<file path="src/rtl/mskaes_ks_round_ctrl.sv">
// Round sequencer for the masked AES-128 key schedule.
// Loads the cipher key sharing and launches the masked S-box on RotWord once
// per round. It steers the rcon sharing generator through rcon_rst,
// rcon_update and rcon_mask, and presents each round key 0..NROUNDS on a
// valid/ready handshake.
// Optional feature: define MSKAES_KS_ABORT_EN to add a synchronous abort input.
//
// Handshake semantics: a transfer happens in a cycle where valid and ready are
// both high. in_valid/in_ready transfer a cipher key into the controller.
// out_valid/out_ready transfer the current round key to the consumer.
// Once out_valid is high it stays high until the transfer happens, and the
// round key does not change while it waits.
// Ready never depends combinationally on valid.
module mskaes_ks_round_ctrl #(
    parameter int d        = 2,
    parameter int SBOX_LAT = 4,
    parameter int NROUNDS  = 10
) (
    input  logic       clk,
    input  logic       rst,
    input  logic       in_valid,
    output logic       in_ready,
    output logic       key_load,
    output logic       sbox_start,
    output logic       key_upd,
    output logic       rcon_rst,
    output logic       rcon_update,
    output logic       rcon_mask,
    output logic [3:0] round,
    output logic       last_round,
    output logic       out_valid,
`ifdef MSKAES_KS_ABORT_EN
    input  logic       abort,
`endif
    input  logic       out_ready
);

    localparam int CW = (SBOX_LAT > 1) ? $clog2(SBOX_LAT) : 1;
    localparam logic [CW-1:0] CNT_LAST = CW'(SBOX_LAT - 1);
    localparam logic [3:0]    ROUND_LAST = 4'(NROUNDS);

    if (SBOX_LAT < 1 || d < 1) begin : g_bad_params
        $error("mskaes_ks_round_ctrl: SBOX_LAT and d must be >= 1");
    end

    typedef enum logic [1:0] {IDLE, LOAD, PRESENT, SBOX} state_t;

    state_t        state, state_nxt;
    logic [CW-1:0] cnt, cnt_nxt;
    logic [3:0]    round_nxt;
    logic          rst_flag;
    logic          abort_act;

`ifdef MSKAES_KS_ABORT_EN
    assign abort_act = abort && (state != IDLE);
`else
    assign abort_act = 1'b0;
`endif

    assign last_round = (round == ROUND_LAST);

    // State, wait counter and round index; rst_flag keeps rcon_rst high for
    // the first cycle after reset is released.
    always_ff @(posedge clk or posedge rst) begin
        if (rst) begin
            state    <= IDLE;
            cnt      <= '0;
            round    <= 4'd0;
            rst_flag <= 1'b1;
        end else begin
            state    <= state_nxt;
            cnt      <= cnt_nxt;
            round    <= round_nxt;
            rst_flag <= 1'b0;
        end
    end

    // Next-state and output decode from registered state only; out_ready only
    // steers the next state.
    always_comb begin
        state_nxt   = state;
        cnt_nxt     = cnt;
        round_nxt   = round;
        in_ready    = 1'b0;
        key_load    = 1'b0;
        sbox_start  = 1'b0;
        key_upd     = 1'b0;
        rcon_rst    = rst_flag;
        rcon_update = 1'b0;
        rcon_mask   = 1'b0;
        out_valid   = 1'b0;
        case (state)
            IDLE: begin
                in_ready = 1'b1;
                if (in_valid) state_nxt = LOAD;
            end
            LOAD: begin
                key_load  = 1'b1;
                rcon_rst  = 1'b1;
                round_nxt = 4'd0;
                state_nxt = PRESENT;
            end
            PRESENT: begin
                out_valid = 1'b1;
                if (out_ready) begin
                    if (last_round) begin
                        state_nxt = IDLE;
                    end else begin
                        state_nxt = SBOX;
                        cnt_nxt   = '0;
                    end
                end
            end
            SBOX: begin
                sbox_start = (cnt == '0);
                cnt_nxt    = cnt + CW'(1);
                if (cnt == CNT_LAST) begin
                    // The current rcon is XORed in now; the generator
                    // advances to the next rcon on this same edge.
                    key_upd     = 1'b1;
                    rcon_mask   = 1'b1;
                    rcon_update = 1'b1;
                    if (!last_round) round_nxt = round + 4'd1;
                    state_nxt   = PRESENT;
                end
            end
            default: state_nxt = IDLE;
        endcase
        // Abort wins over every transition, including the key update cycle.
        if (abort_act) begin
            state_nxt   = IDLE;
            round_nxt   = round;
            key_upd     = 1'b0;
            sbox_start  = 1'b0;
            rcon_update = 1'b0;
            rcon_mask   = 1'b0;
            rcon_rst    = 1'b1;
        end
    end

endmodule

</file>
<file path="config.mk">
export PLATFORM = asap7
export DESIGN_NAME = mskaes_ks_round_ctrl
export DESIGN_NICKNAME = d
export VERILOG_FILES = /design/src/rtl/mskaes_ks_round_ctrl.sv
export SDC_FILE = /design/constraint.sdc
export NUM_CORES = 1
export LEC_CHECK = 0
export ABC_CLOCK_PERIOD_IN_PS = 195
export BUFFER_PORTS_ARGS = -buffer_cell BUFx2_ASAP7_75t_R
export CAP_MARGIN = 10
export CELL_PAD_IN_SITES_DETAIL_PLACEMENT = 0
export CELL_PAD_IN_SITES_GLOBAL_PLACEMENT = 1
export CORE_MARGIN = 1.5
export CORE_UTILIZATION = 35
export CORNER = BC
export DETAILED_ROUTE_END_ITERATION = 12
export GPL_ROUTABILITY_DRIVEN = 0
export GPL_TIMING_DRIVEN = 0
export PLACE_DENSITY = 0.7
export SYNTH_ARGS = -nofsm -noshare
export SYNTH_HDL_FRONTEND = slang
export SYNTH_SLANG_ARGS = --single-unit
</file>
<file path="constraint.sdc">
# times in ps, capacitances in fF
create_clock -name clk -period 195 [get_ports clk]
set_clock_uncertainty 5 [all_clocks]
set_input_delay 0 -clock clk [delete_from_list [all_inputs] [get_ports clk]]
set_output_delay 0 -clock clk [all_outputs]
set_load 0.5 [all_outputs]
</file>
## After elaboration in Yosys (flattened, before gate mapping)

Cells that the tools add are included.

- Flip-flop bits (word level): 9
- Input port bits: 4
- Output and inout bits: 13
- Logic and storage cells: 41

- Add/sub/neg operators: 2
- Equal/unequal tests: 10
- Muxes and demuxes: 18
- Reductions and logical operators: 7

Operators with widths:

| kind | count |
|---|---|
| 2-to-1 mux 2 bit | 6 |
| != test 2 bit (second input constant) | 5 |
| AND reduction 3 bit | 3 |
| 2-to-1 mux 4 bit | 2 |
| case mux 2 bit (4 select lines) | 1 |
| case mux 4 bit (2 select lines) | 1 |
| 2-to-1 mux 1 bit | 7 |
| equality test 2 bit (second input constant) | 3 |
| adder 4 x 1 -> 4 bit (second input constant) | 1 |
| equality test 4 bit (second input constant) | 1 |
| zero test 2 bit | 2 |
| case mux 2 bit (2 select lines) | 1 |
| nonzero test 2 bit | 2 |
| adder 2 x 1 -> 2 bit (second input constant) | 1 |
| equality test 2 x 1 -> 1 bit (second input constant) | 1 |

## Depth between registers and ports, before layout

Gate-level depths: netlist of the first run.

- Depth in word-level cells: 4
- Depth in mapped cells: 5
- Mapped depth without buffers: 5

## Worst setup path after synthesis of the first run

OpenSTA, ideal clock, no wires.

- Kind: reg2reg
- Start: register round[0]
- End: register cnt[0]
- Arrival time: 126.4 ps
- Setup slack: 48.3 ps
- Cell stages (with the launch flop): 5
- Buffers on the path: 0
- Path through: DFFASRHQNx1 -> INVx3 -> OR4x2 -> AO21x1 -> AOI22x1

- Cells in the longest elaborated chain, start to end: 3

RTL lines:

| what | line | text |
|---|---|---|
| from (decl) | 29 | `output logic [3:0] round,` |
| from (signal assigned) | 73 | `round <= round_nxt;` |
| equality test 4 bit | 60 | `assign last_round = (round == ROUND_LAST);` |
| != test 2 bit (no line) | - |  |
| AND reduction 3 bit (no line) | - |  |
| to (signal assigned) | 72 | `cnt <= cnt_nxt;` |
| to (decl) | 49 | `logic [CW-1:0] cnt, cnt_nxt;` |

Every way passes these cells.
A chain may end at the register's enable or synchronous reset.

## Worst setup path after layout of the first run

- Start: register state[1]
- End: output rcon_mask

- Cells in the longest elaborated chain, start to end: 2

RTL lines:

| what | line | text |
|---|---|---|
| from (decl) | 48 | `state_t state, state_nxt;` |
| from (signal assigned) | 71 | `state <= state_nxt;` |
| equality test 2 bit | 92 | `case (state)` |
| 2-to-1 mux 1 bit | 92 |  |
| to (decl) | 28 | `output logic rcon_mask,` |

Every way passes these cells.

==> results of run 1 <==
-- critical path: stages, from the launching register on --
cell and delay [ps]:
DFFASRHQNx1 43, BUFx2 27, NOR2x1 18, AND2x4 19, BUFx2 13, BUFx2 12
-- report_power, final --
| group | leakage (nW) | switching, mW | total (mW) | internal [mW] |
|---|---|---|---|---|
| combinational | 4.74 | 0.102 | 0.207 | 0.105 |
| sequential | 1.07 | 0.0297 | 0.131 | 0.102 |
| clock | 0.174 | 0.0251 | 0.0522 | 0.0271 |
| total | 5.99 | 0.157 | 0.391 | 0.234 |
-- per-stage QoR --
step                hold slack, ps  std cells
floorplan                    -7.90         74
global placement              8.01        124
detailed placement            8.00        124
CTS                           1.12        134
global route                 0.984        134
finish                       0.947        134
-- layer usage --
layer | track usage, % | vias to the layer above
M5 | 2.94 | 0
M6 | 0 | 0
M2 | 7.39 | 363
M7 | 0 | -
M4 | 0.826 | 13
M1 | - | 275
M3 | 7.44 | 30
-- cells by family after synthesis --
group / after synthesis
AO/OA/AOI/OAI: 15
flip-flops: 9
other: 2
buffers and inverters: 14
AND/OR/NAND/NOR: 26
-- sequential cells by signal, summed over array words and instances, names as in the netlist --
register and count:
round 4, cnt 2, state 2, rst_flag 1
-- worst min path at each step --
| stage | start | endpoint | slack, ps |
|---|---|---|---|
| final | rst | state[1] | 0.9 |
| after detailed placement | rst | state[1] | 8 |
| after global routing | rst | state[1] | 1 |
| after CTS | rst | state[1] | 1 |
| after global placement | rst | state[0] | 8 |
| after floorplan | rst | cnt[0] | -8 |
-- layout make-up --
class	instances	share of cell area [%]
Buffer	5	3.28
Tie cell	10	3.79
Inverter	9	3.91
Sequential cell	9	29.5
Tap cell	34	8.59
Clock buffer	4	2.53
Timing Repair Buffer	22	13.9
Multi-Input combinational cell	41	34.5
-- placed cells by master (no fill, tap or decap), drive strengths merged, types with 2 or more instances in the layout --
master      n
AND2        5
AND3        5
AO21        8
BUF        31
DFFASRHQN   9
INV         9
NAND2       3
NOR2        5
OA21        2
OAI21       2
OR3         3
TIEHI       9
==> metrics.yaml, run 1 <==
detailed_routing:
  drtIter0Drc: 19
  dr.pass1.iters: 2
  m2_length_um: 64
  detail_route.wl_per_cell_um: 1.26
  dr_wl_m3_um: 80
  ant_nets: 0
  vias: 681
  vias_per_cell: 5.08
  top_layer_used: "M5"
  drc: 0
  wl_m4_um: 10
  wirelength_um: 169
cells_and_area:
  drive_above_1_share_pct: 43.0
  nNetsFinal: 105
  final_util_pct: 51.8
  design_area_um2: 11.5
  nFillCells: 139
  area_delta_synth_final_pct: 38.9
  n_antenna_cell: 0
  seq_area_um2: 3.41
  multi_input_area_um2: 3.98
cts:
  htreeDepth: 1
  cts_tree: "done"
  cts_setup_buffers: 0
  cts_hold_buf: 6
  clockRootBuffer: "BUFx2"
  cts_buffers: 3
  clock_sinks: 9
  path_clk_slew_ps: 14
  cts.path.max_buffers: 2
  post_cts_resized: 0
  clock_latency_ps: 29
run_status:
  status: "complete, no violations"
worst_setup_path:
  critical_path_arrival_ps: 162
  r2r_slack_ps: 38
  worstSetupPathType: "reg2out"
  worstPathRequired_ps: 190
  cp_max_fo: 10
  crit_path_end_kind: "primary output"
  rr_endpoint: "round[0]"
  worstSetupStartpointType: "flop"
  crit_start: "state[1]"
  crit_end: "rcon_mask"
  reg2reg_from: "state[1]"
  r2r_cells: 5
floorplanning:
  core-area_um2: 22.3
  io_pins: 17
  die_height_um: 7.87
  rows: 17
  start_util_pct: 37.3
  die_area_um2: 62.0
  die_w_um: 7.87
hold_path:
  hold_class: "in2async"
synth:
  synthMostInstantiatedCell: "DFFASRHQNx1"
  yosysSeqAreaShare_pct: 41.1
  synth_cell_types: 25
  netlist_top_cells_area: "DFFASRHQNx1 (41%), AO21x1 (8.4%), AND3x1 (5.3%)"
  syn_area_um2: 8.31
  syn_area_per_cell_um2: 0.126
  synth_compound_area_share_pct: 18.6
  synthSimpleGateAreaFrac_pct: 29.3
  ys_warn_count: 1
  syn-instance-count: 66
  ys.flop_type: "DFFASRHQNx1"
  synth_commonest_cells: "DFFASRHQNx1 (9), AO21x1 (8), INVx1 (6), AND3x1 (5), NOR2x1 (5)"
  ys_ff_latch: 9
  synth_xor_area_share_pct: 0
  synth_comb_area_leader: "simple AND/OR/NAND/NOR gates"
  yosys.area.top_type: "DFFASRHQNx1"
  synth_fa_ha_area_share_pct: 0
  yosysTopAreaCellShare_pct: 41.1
  async_flop_share_pct: 100
sta:
  setup_ws_ps: 27.7
  fin_crit_sh_pct: 85.8
  maxSlewHeadroom_pct: 81.6
  fin_crit_ps: 167
  worst_pin_slew_ps: 58.8
  tns_ps: 0
  finalHoldViolations: 0
  fmax_mhz: 5980
  setup_viol: 0
  slew_viol_final: 0
  rsz0062_at_grt: "no"
global_route:
  track_usage_pct: 3.78
  first_global_vias: 685
  gr-total-overflow: 0
  grt_pass1_wl_um: 290
  grt_max_degree: 11
run:
  drv_cap: 0
pwr:
  p_leak_nw: 5.99
  irDropWorstVdd_mv: 10.3
  powerDensity_mw_per_mm2: 33800
  power_uw: 391
place:
  placed_area_um2: 10.8
  hpwl_um: 133
  io_buffer_count: 16
  dp_worst_setup_slack_ps: 41.7
Power figures use the tool's default switching activity.
==> inputs of run 2 (changes only) <==
==> constraint.sdc (replaced) <==
# times in ps, capacitances in fF
create_clock -name clk -period 195 [get_ports clk]
set_clock_uncertainty 5 [all_clocks]
set_input_delay 39 -clock clk [delete_from_list [all_inputs] [get_ports clk]]
set_output_delay 39 -clock clk [all_outputs]
set_load 0.5 [all_outputs]
==> run 2 against run 1 <==
Against the previous run:
- combinational power is 17% higher
- count of clock-buffer cells in the layout stayed put
- sequential power is 4% lower
- first-iteration DRC count is 21% higher
- setup slack worse by 25 ps
- sequential cell count stayed put
- hold slack better by 15 ps
- critical path type unchanged
- global-route usage is 0.23 points higher
- die area stayed put
- design area is 3.2% higher
==> metrics.yaml, run 2 (synthesis results as in run 1) <==
sta:
  rsz0062_at_grt: "yes"  # was no
  tns_ps: 0  # unchanged
  fin_crit_sh_pct: 98.5  # was 85.8%
  setup_ws_ps: 3.00  # was 27.7 ps
  slew_viol_final: 0  # unchanged
  worst_pin_slew_ps: 58.5  # was 58.8 ps
  fin_crit_ps: 192  # was 167 ps
  finalHoldViolations: 0  # unchanged
  setup_viol: 0  # unchanged
  maxSlewHeadroom_pct: 81.7  # was 81.6%
  fmax_mhz: 5210  # was 5980 MHz
global_route:
  gr-total-overflow: 0  # unchanged
  grt_max_degree: 11  # unchanged
  first_global_vias: 665  # was 685
  track_usage_pct: 4.01  # was 3.78%
  grt_pass1_wl_um: 302  # was 290 um
detailed_routing:
  detail_route.wl_per_cell_um: 1.33  # was 1.26 um
  drtIter0Drc: 23  # was 19
  dr_wl_m3_um: 88  # was 80 um
  vias: 689  # was 681
  wirelength_um: 179  # was 169 um
  m2_length_um: 67  # was 64 um
  wl_m4_um: 11  # was 10 um
  drc: 0  # unchanged
  ant_nets: 0  # unchanged
  dr.pass1.iters: 2  # unchanged
  vias_per_cell: 5.10  # was 5.08
worst_setup_path:
  worstSetupStartpointType: "flop"  # unchanged
  cpMostUsedCell: "BUFx2"  # unchanged
  worstSetupPathType: "reg2out"  # unchanged
  critical_path_arrival_ps: 148  # was 162 ps
  critPathBufInv: 3  # unchanged
  crit_path_end_kind: "primary output"  # unchanged
  crit_chain: "BUFx6f -> NOR2x1 -> AND2x4 -> BUFx2 -> BUFx2"  # was BUFx2 -> NOR2x1 -> AND2x4 -> BUFx2 -> BUFx2
  worstPathRequired_ps: 151  # was 190 ps
  critPathMaxStageDelay_ps: 46  # was 43 ps
  critPathTopFamily: "flip-flops"  # was buffers and inverters
  cp_max_fo: 5  # was 10
  crit_path_top_delay_cell: "DFFASRHQNx1"  # unchanged
floorplanning:
  die_height_um: 7.87  # unchanged
  io_pins: 17  # unchanged
  core-area_um2: 22.3  # unchanged
  die_area_um2: 62.0  # unchanged
  die_w_um: 7.87  # unchanged
  rows: 17  # unchanged
  start_util_pct: 37.3  # unchanged
place:
  hpwl_um: 133  # unchanged
  dp_worst_setup_slack_ps: 22.1  # was 41.7 ps
  io_buffer_count: 16  # unchanged
cts:
  cts_tree: "done"  # unchanged
  cts_buffers: 3  # unchanged
  clock_sinks: 9  # unchanged
  clock_latency_ps: 29  # about the same
  htreeDepth: 1  # unchanged
  cts_hold_buf: 0  # was 6
  path_clk_slew_ps: 14  # about the same
  clockRootBuffer: "BUFx2"  # unchanged
  cts.path.max_buffers: 2  # unchanged
cells_and_area:
  n_antenna_cell: 0  # unchanged
  nNetsFinal: 106  # was 105
  reg.largest.list: "round x4, cnt x2, state x2"  # unchanged
  drive_above_1_share_pct: 44.6  # was 43.0%
  largest_register_ffs: 4  # unchanged
  nFillCells: 142  # was 139
  largest_register: "round"  # unchanged
  final_common_cell: "BUFx2"  # unchanged
  area_delta_synth_final_pct: 43.3  # was 38.9%
  layout_common_cells: "BUFx2 (23), DFFASRHQNx1 (9), TIEHIx1 (9)"  # was BUFx2 (30), DFFASRHQNx1 (9), TIEHIx1 (9)
run:
  drv_cap: 0  # unchanged
run_status:
  status: "complete, no violations"  # unchanged
pwr:
  powerDensity_mw_per_mm2: 35400  # was 33800 mW/mm2
  irDropWorstVdd_mv: 11.3  # was 10.3 mV
  p_leak_nw: 6.67  # was 5.99 nW
hold_path:
  hold_class: "in2async"  # unchanged
==> run 2: cell types whose count changed in the layout (fill, tap and decap cells not counted), sizes merged <==
| cell | previous run | this run |
|---|---|---|
| BUF | 31 | 32 |
==> run 2: worst reg2reg max path: stages (launching register included) <==
cell	delay, ps
DFFASRHQNx1	44
BUFx6f	19
NOR2x2	10
BUFx3	18
AND4x1	22
OA21x2	16
AO21x1	11
==> run 2: final timing paths <==
kind	startpoint	endpoint	slack, ps	depth (start not counted)
worst max-delay path	state[1]	rcon_mask	3	5
max in group asynchronous	rst	rst_flag	140	2
worst max register to register	cnt[0]	round[2]	38	6
worst min register to register	cnt[0]	cnt[0]	49	2
worst min-delay path	rst	state[1]	16	2
min in group clk	out_ready	state[1]	25	3
==> run 2: routing by layer <==
layer  GRT usage (%)  part of all wire, %
M2              7.64                   37
M3              7.96                   49
M4              1.31                  6.1
M5              2.80                  6.7
M6                 0                    0
M7                 0                    0
==> run 2: timing repair <==
action,in CTS,in global routing
resized for setup,4,0
setup endpoints to repair,3,3
pin swaps,0,1
setup buffers,4,3
==> run 2: cell type report <==
class / instances / area (um2) / share of cell area (%)
Multi-Input combinational cell: 41 / 4.04 / 33.9
Tie cell: 10 / 0.437 / 3.67
Tap cell: 34 / 0.991 / 8.32
Sequential cell: 9 / 3.41 / 28.6
Buffer: 5 / 0.510 / 4.28
Clock buffer: 4 / 0.292 / 2.45
Timing Repair Buffer: 23 / 1.78 / 14.9
Inverter: 9 / 0.452 / 3.79
==> run 2: where the power goes <==
group / internal [mW] / switching [mW]
logic: 0.126 / 0.117
registers: 0.101 / 0.0249
clock network: 0.0271 / 0.0252
total: 0.254 / 0.168
==> run 2: per-stage QoR <==
| step | hold WS (ps) | cell area (um2) | cells | power (mW) | util (%) |
|---|---|---|---|---|---|
| detailed placement | 45.6 | 10.8 | 124 | 0.340 | 48.5 |
| global route | 15.3 | 11.9 | 135 | 0.440 | 53.4 |
| CTS | 16.2 | 11.6 | 132 | 0.415 | 52.2 |
| floorplan | 31.1 | 8.66 | 74 | 0.290 | - |
| global placement | 45.8 | 10.8 | 124 | 0.340 | 48.5 |
| finish | 16.0 | 11.9 | 135 | 0.422 | 53.4 |
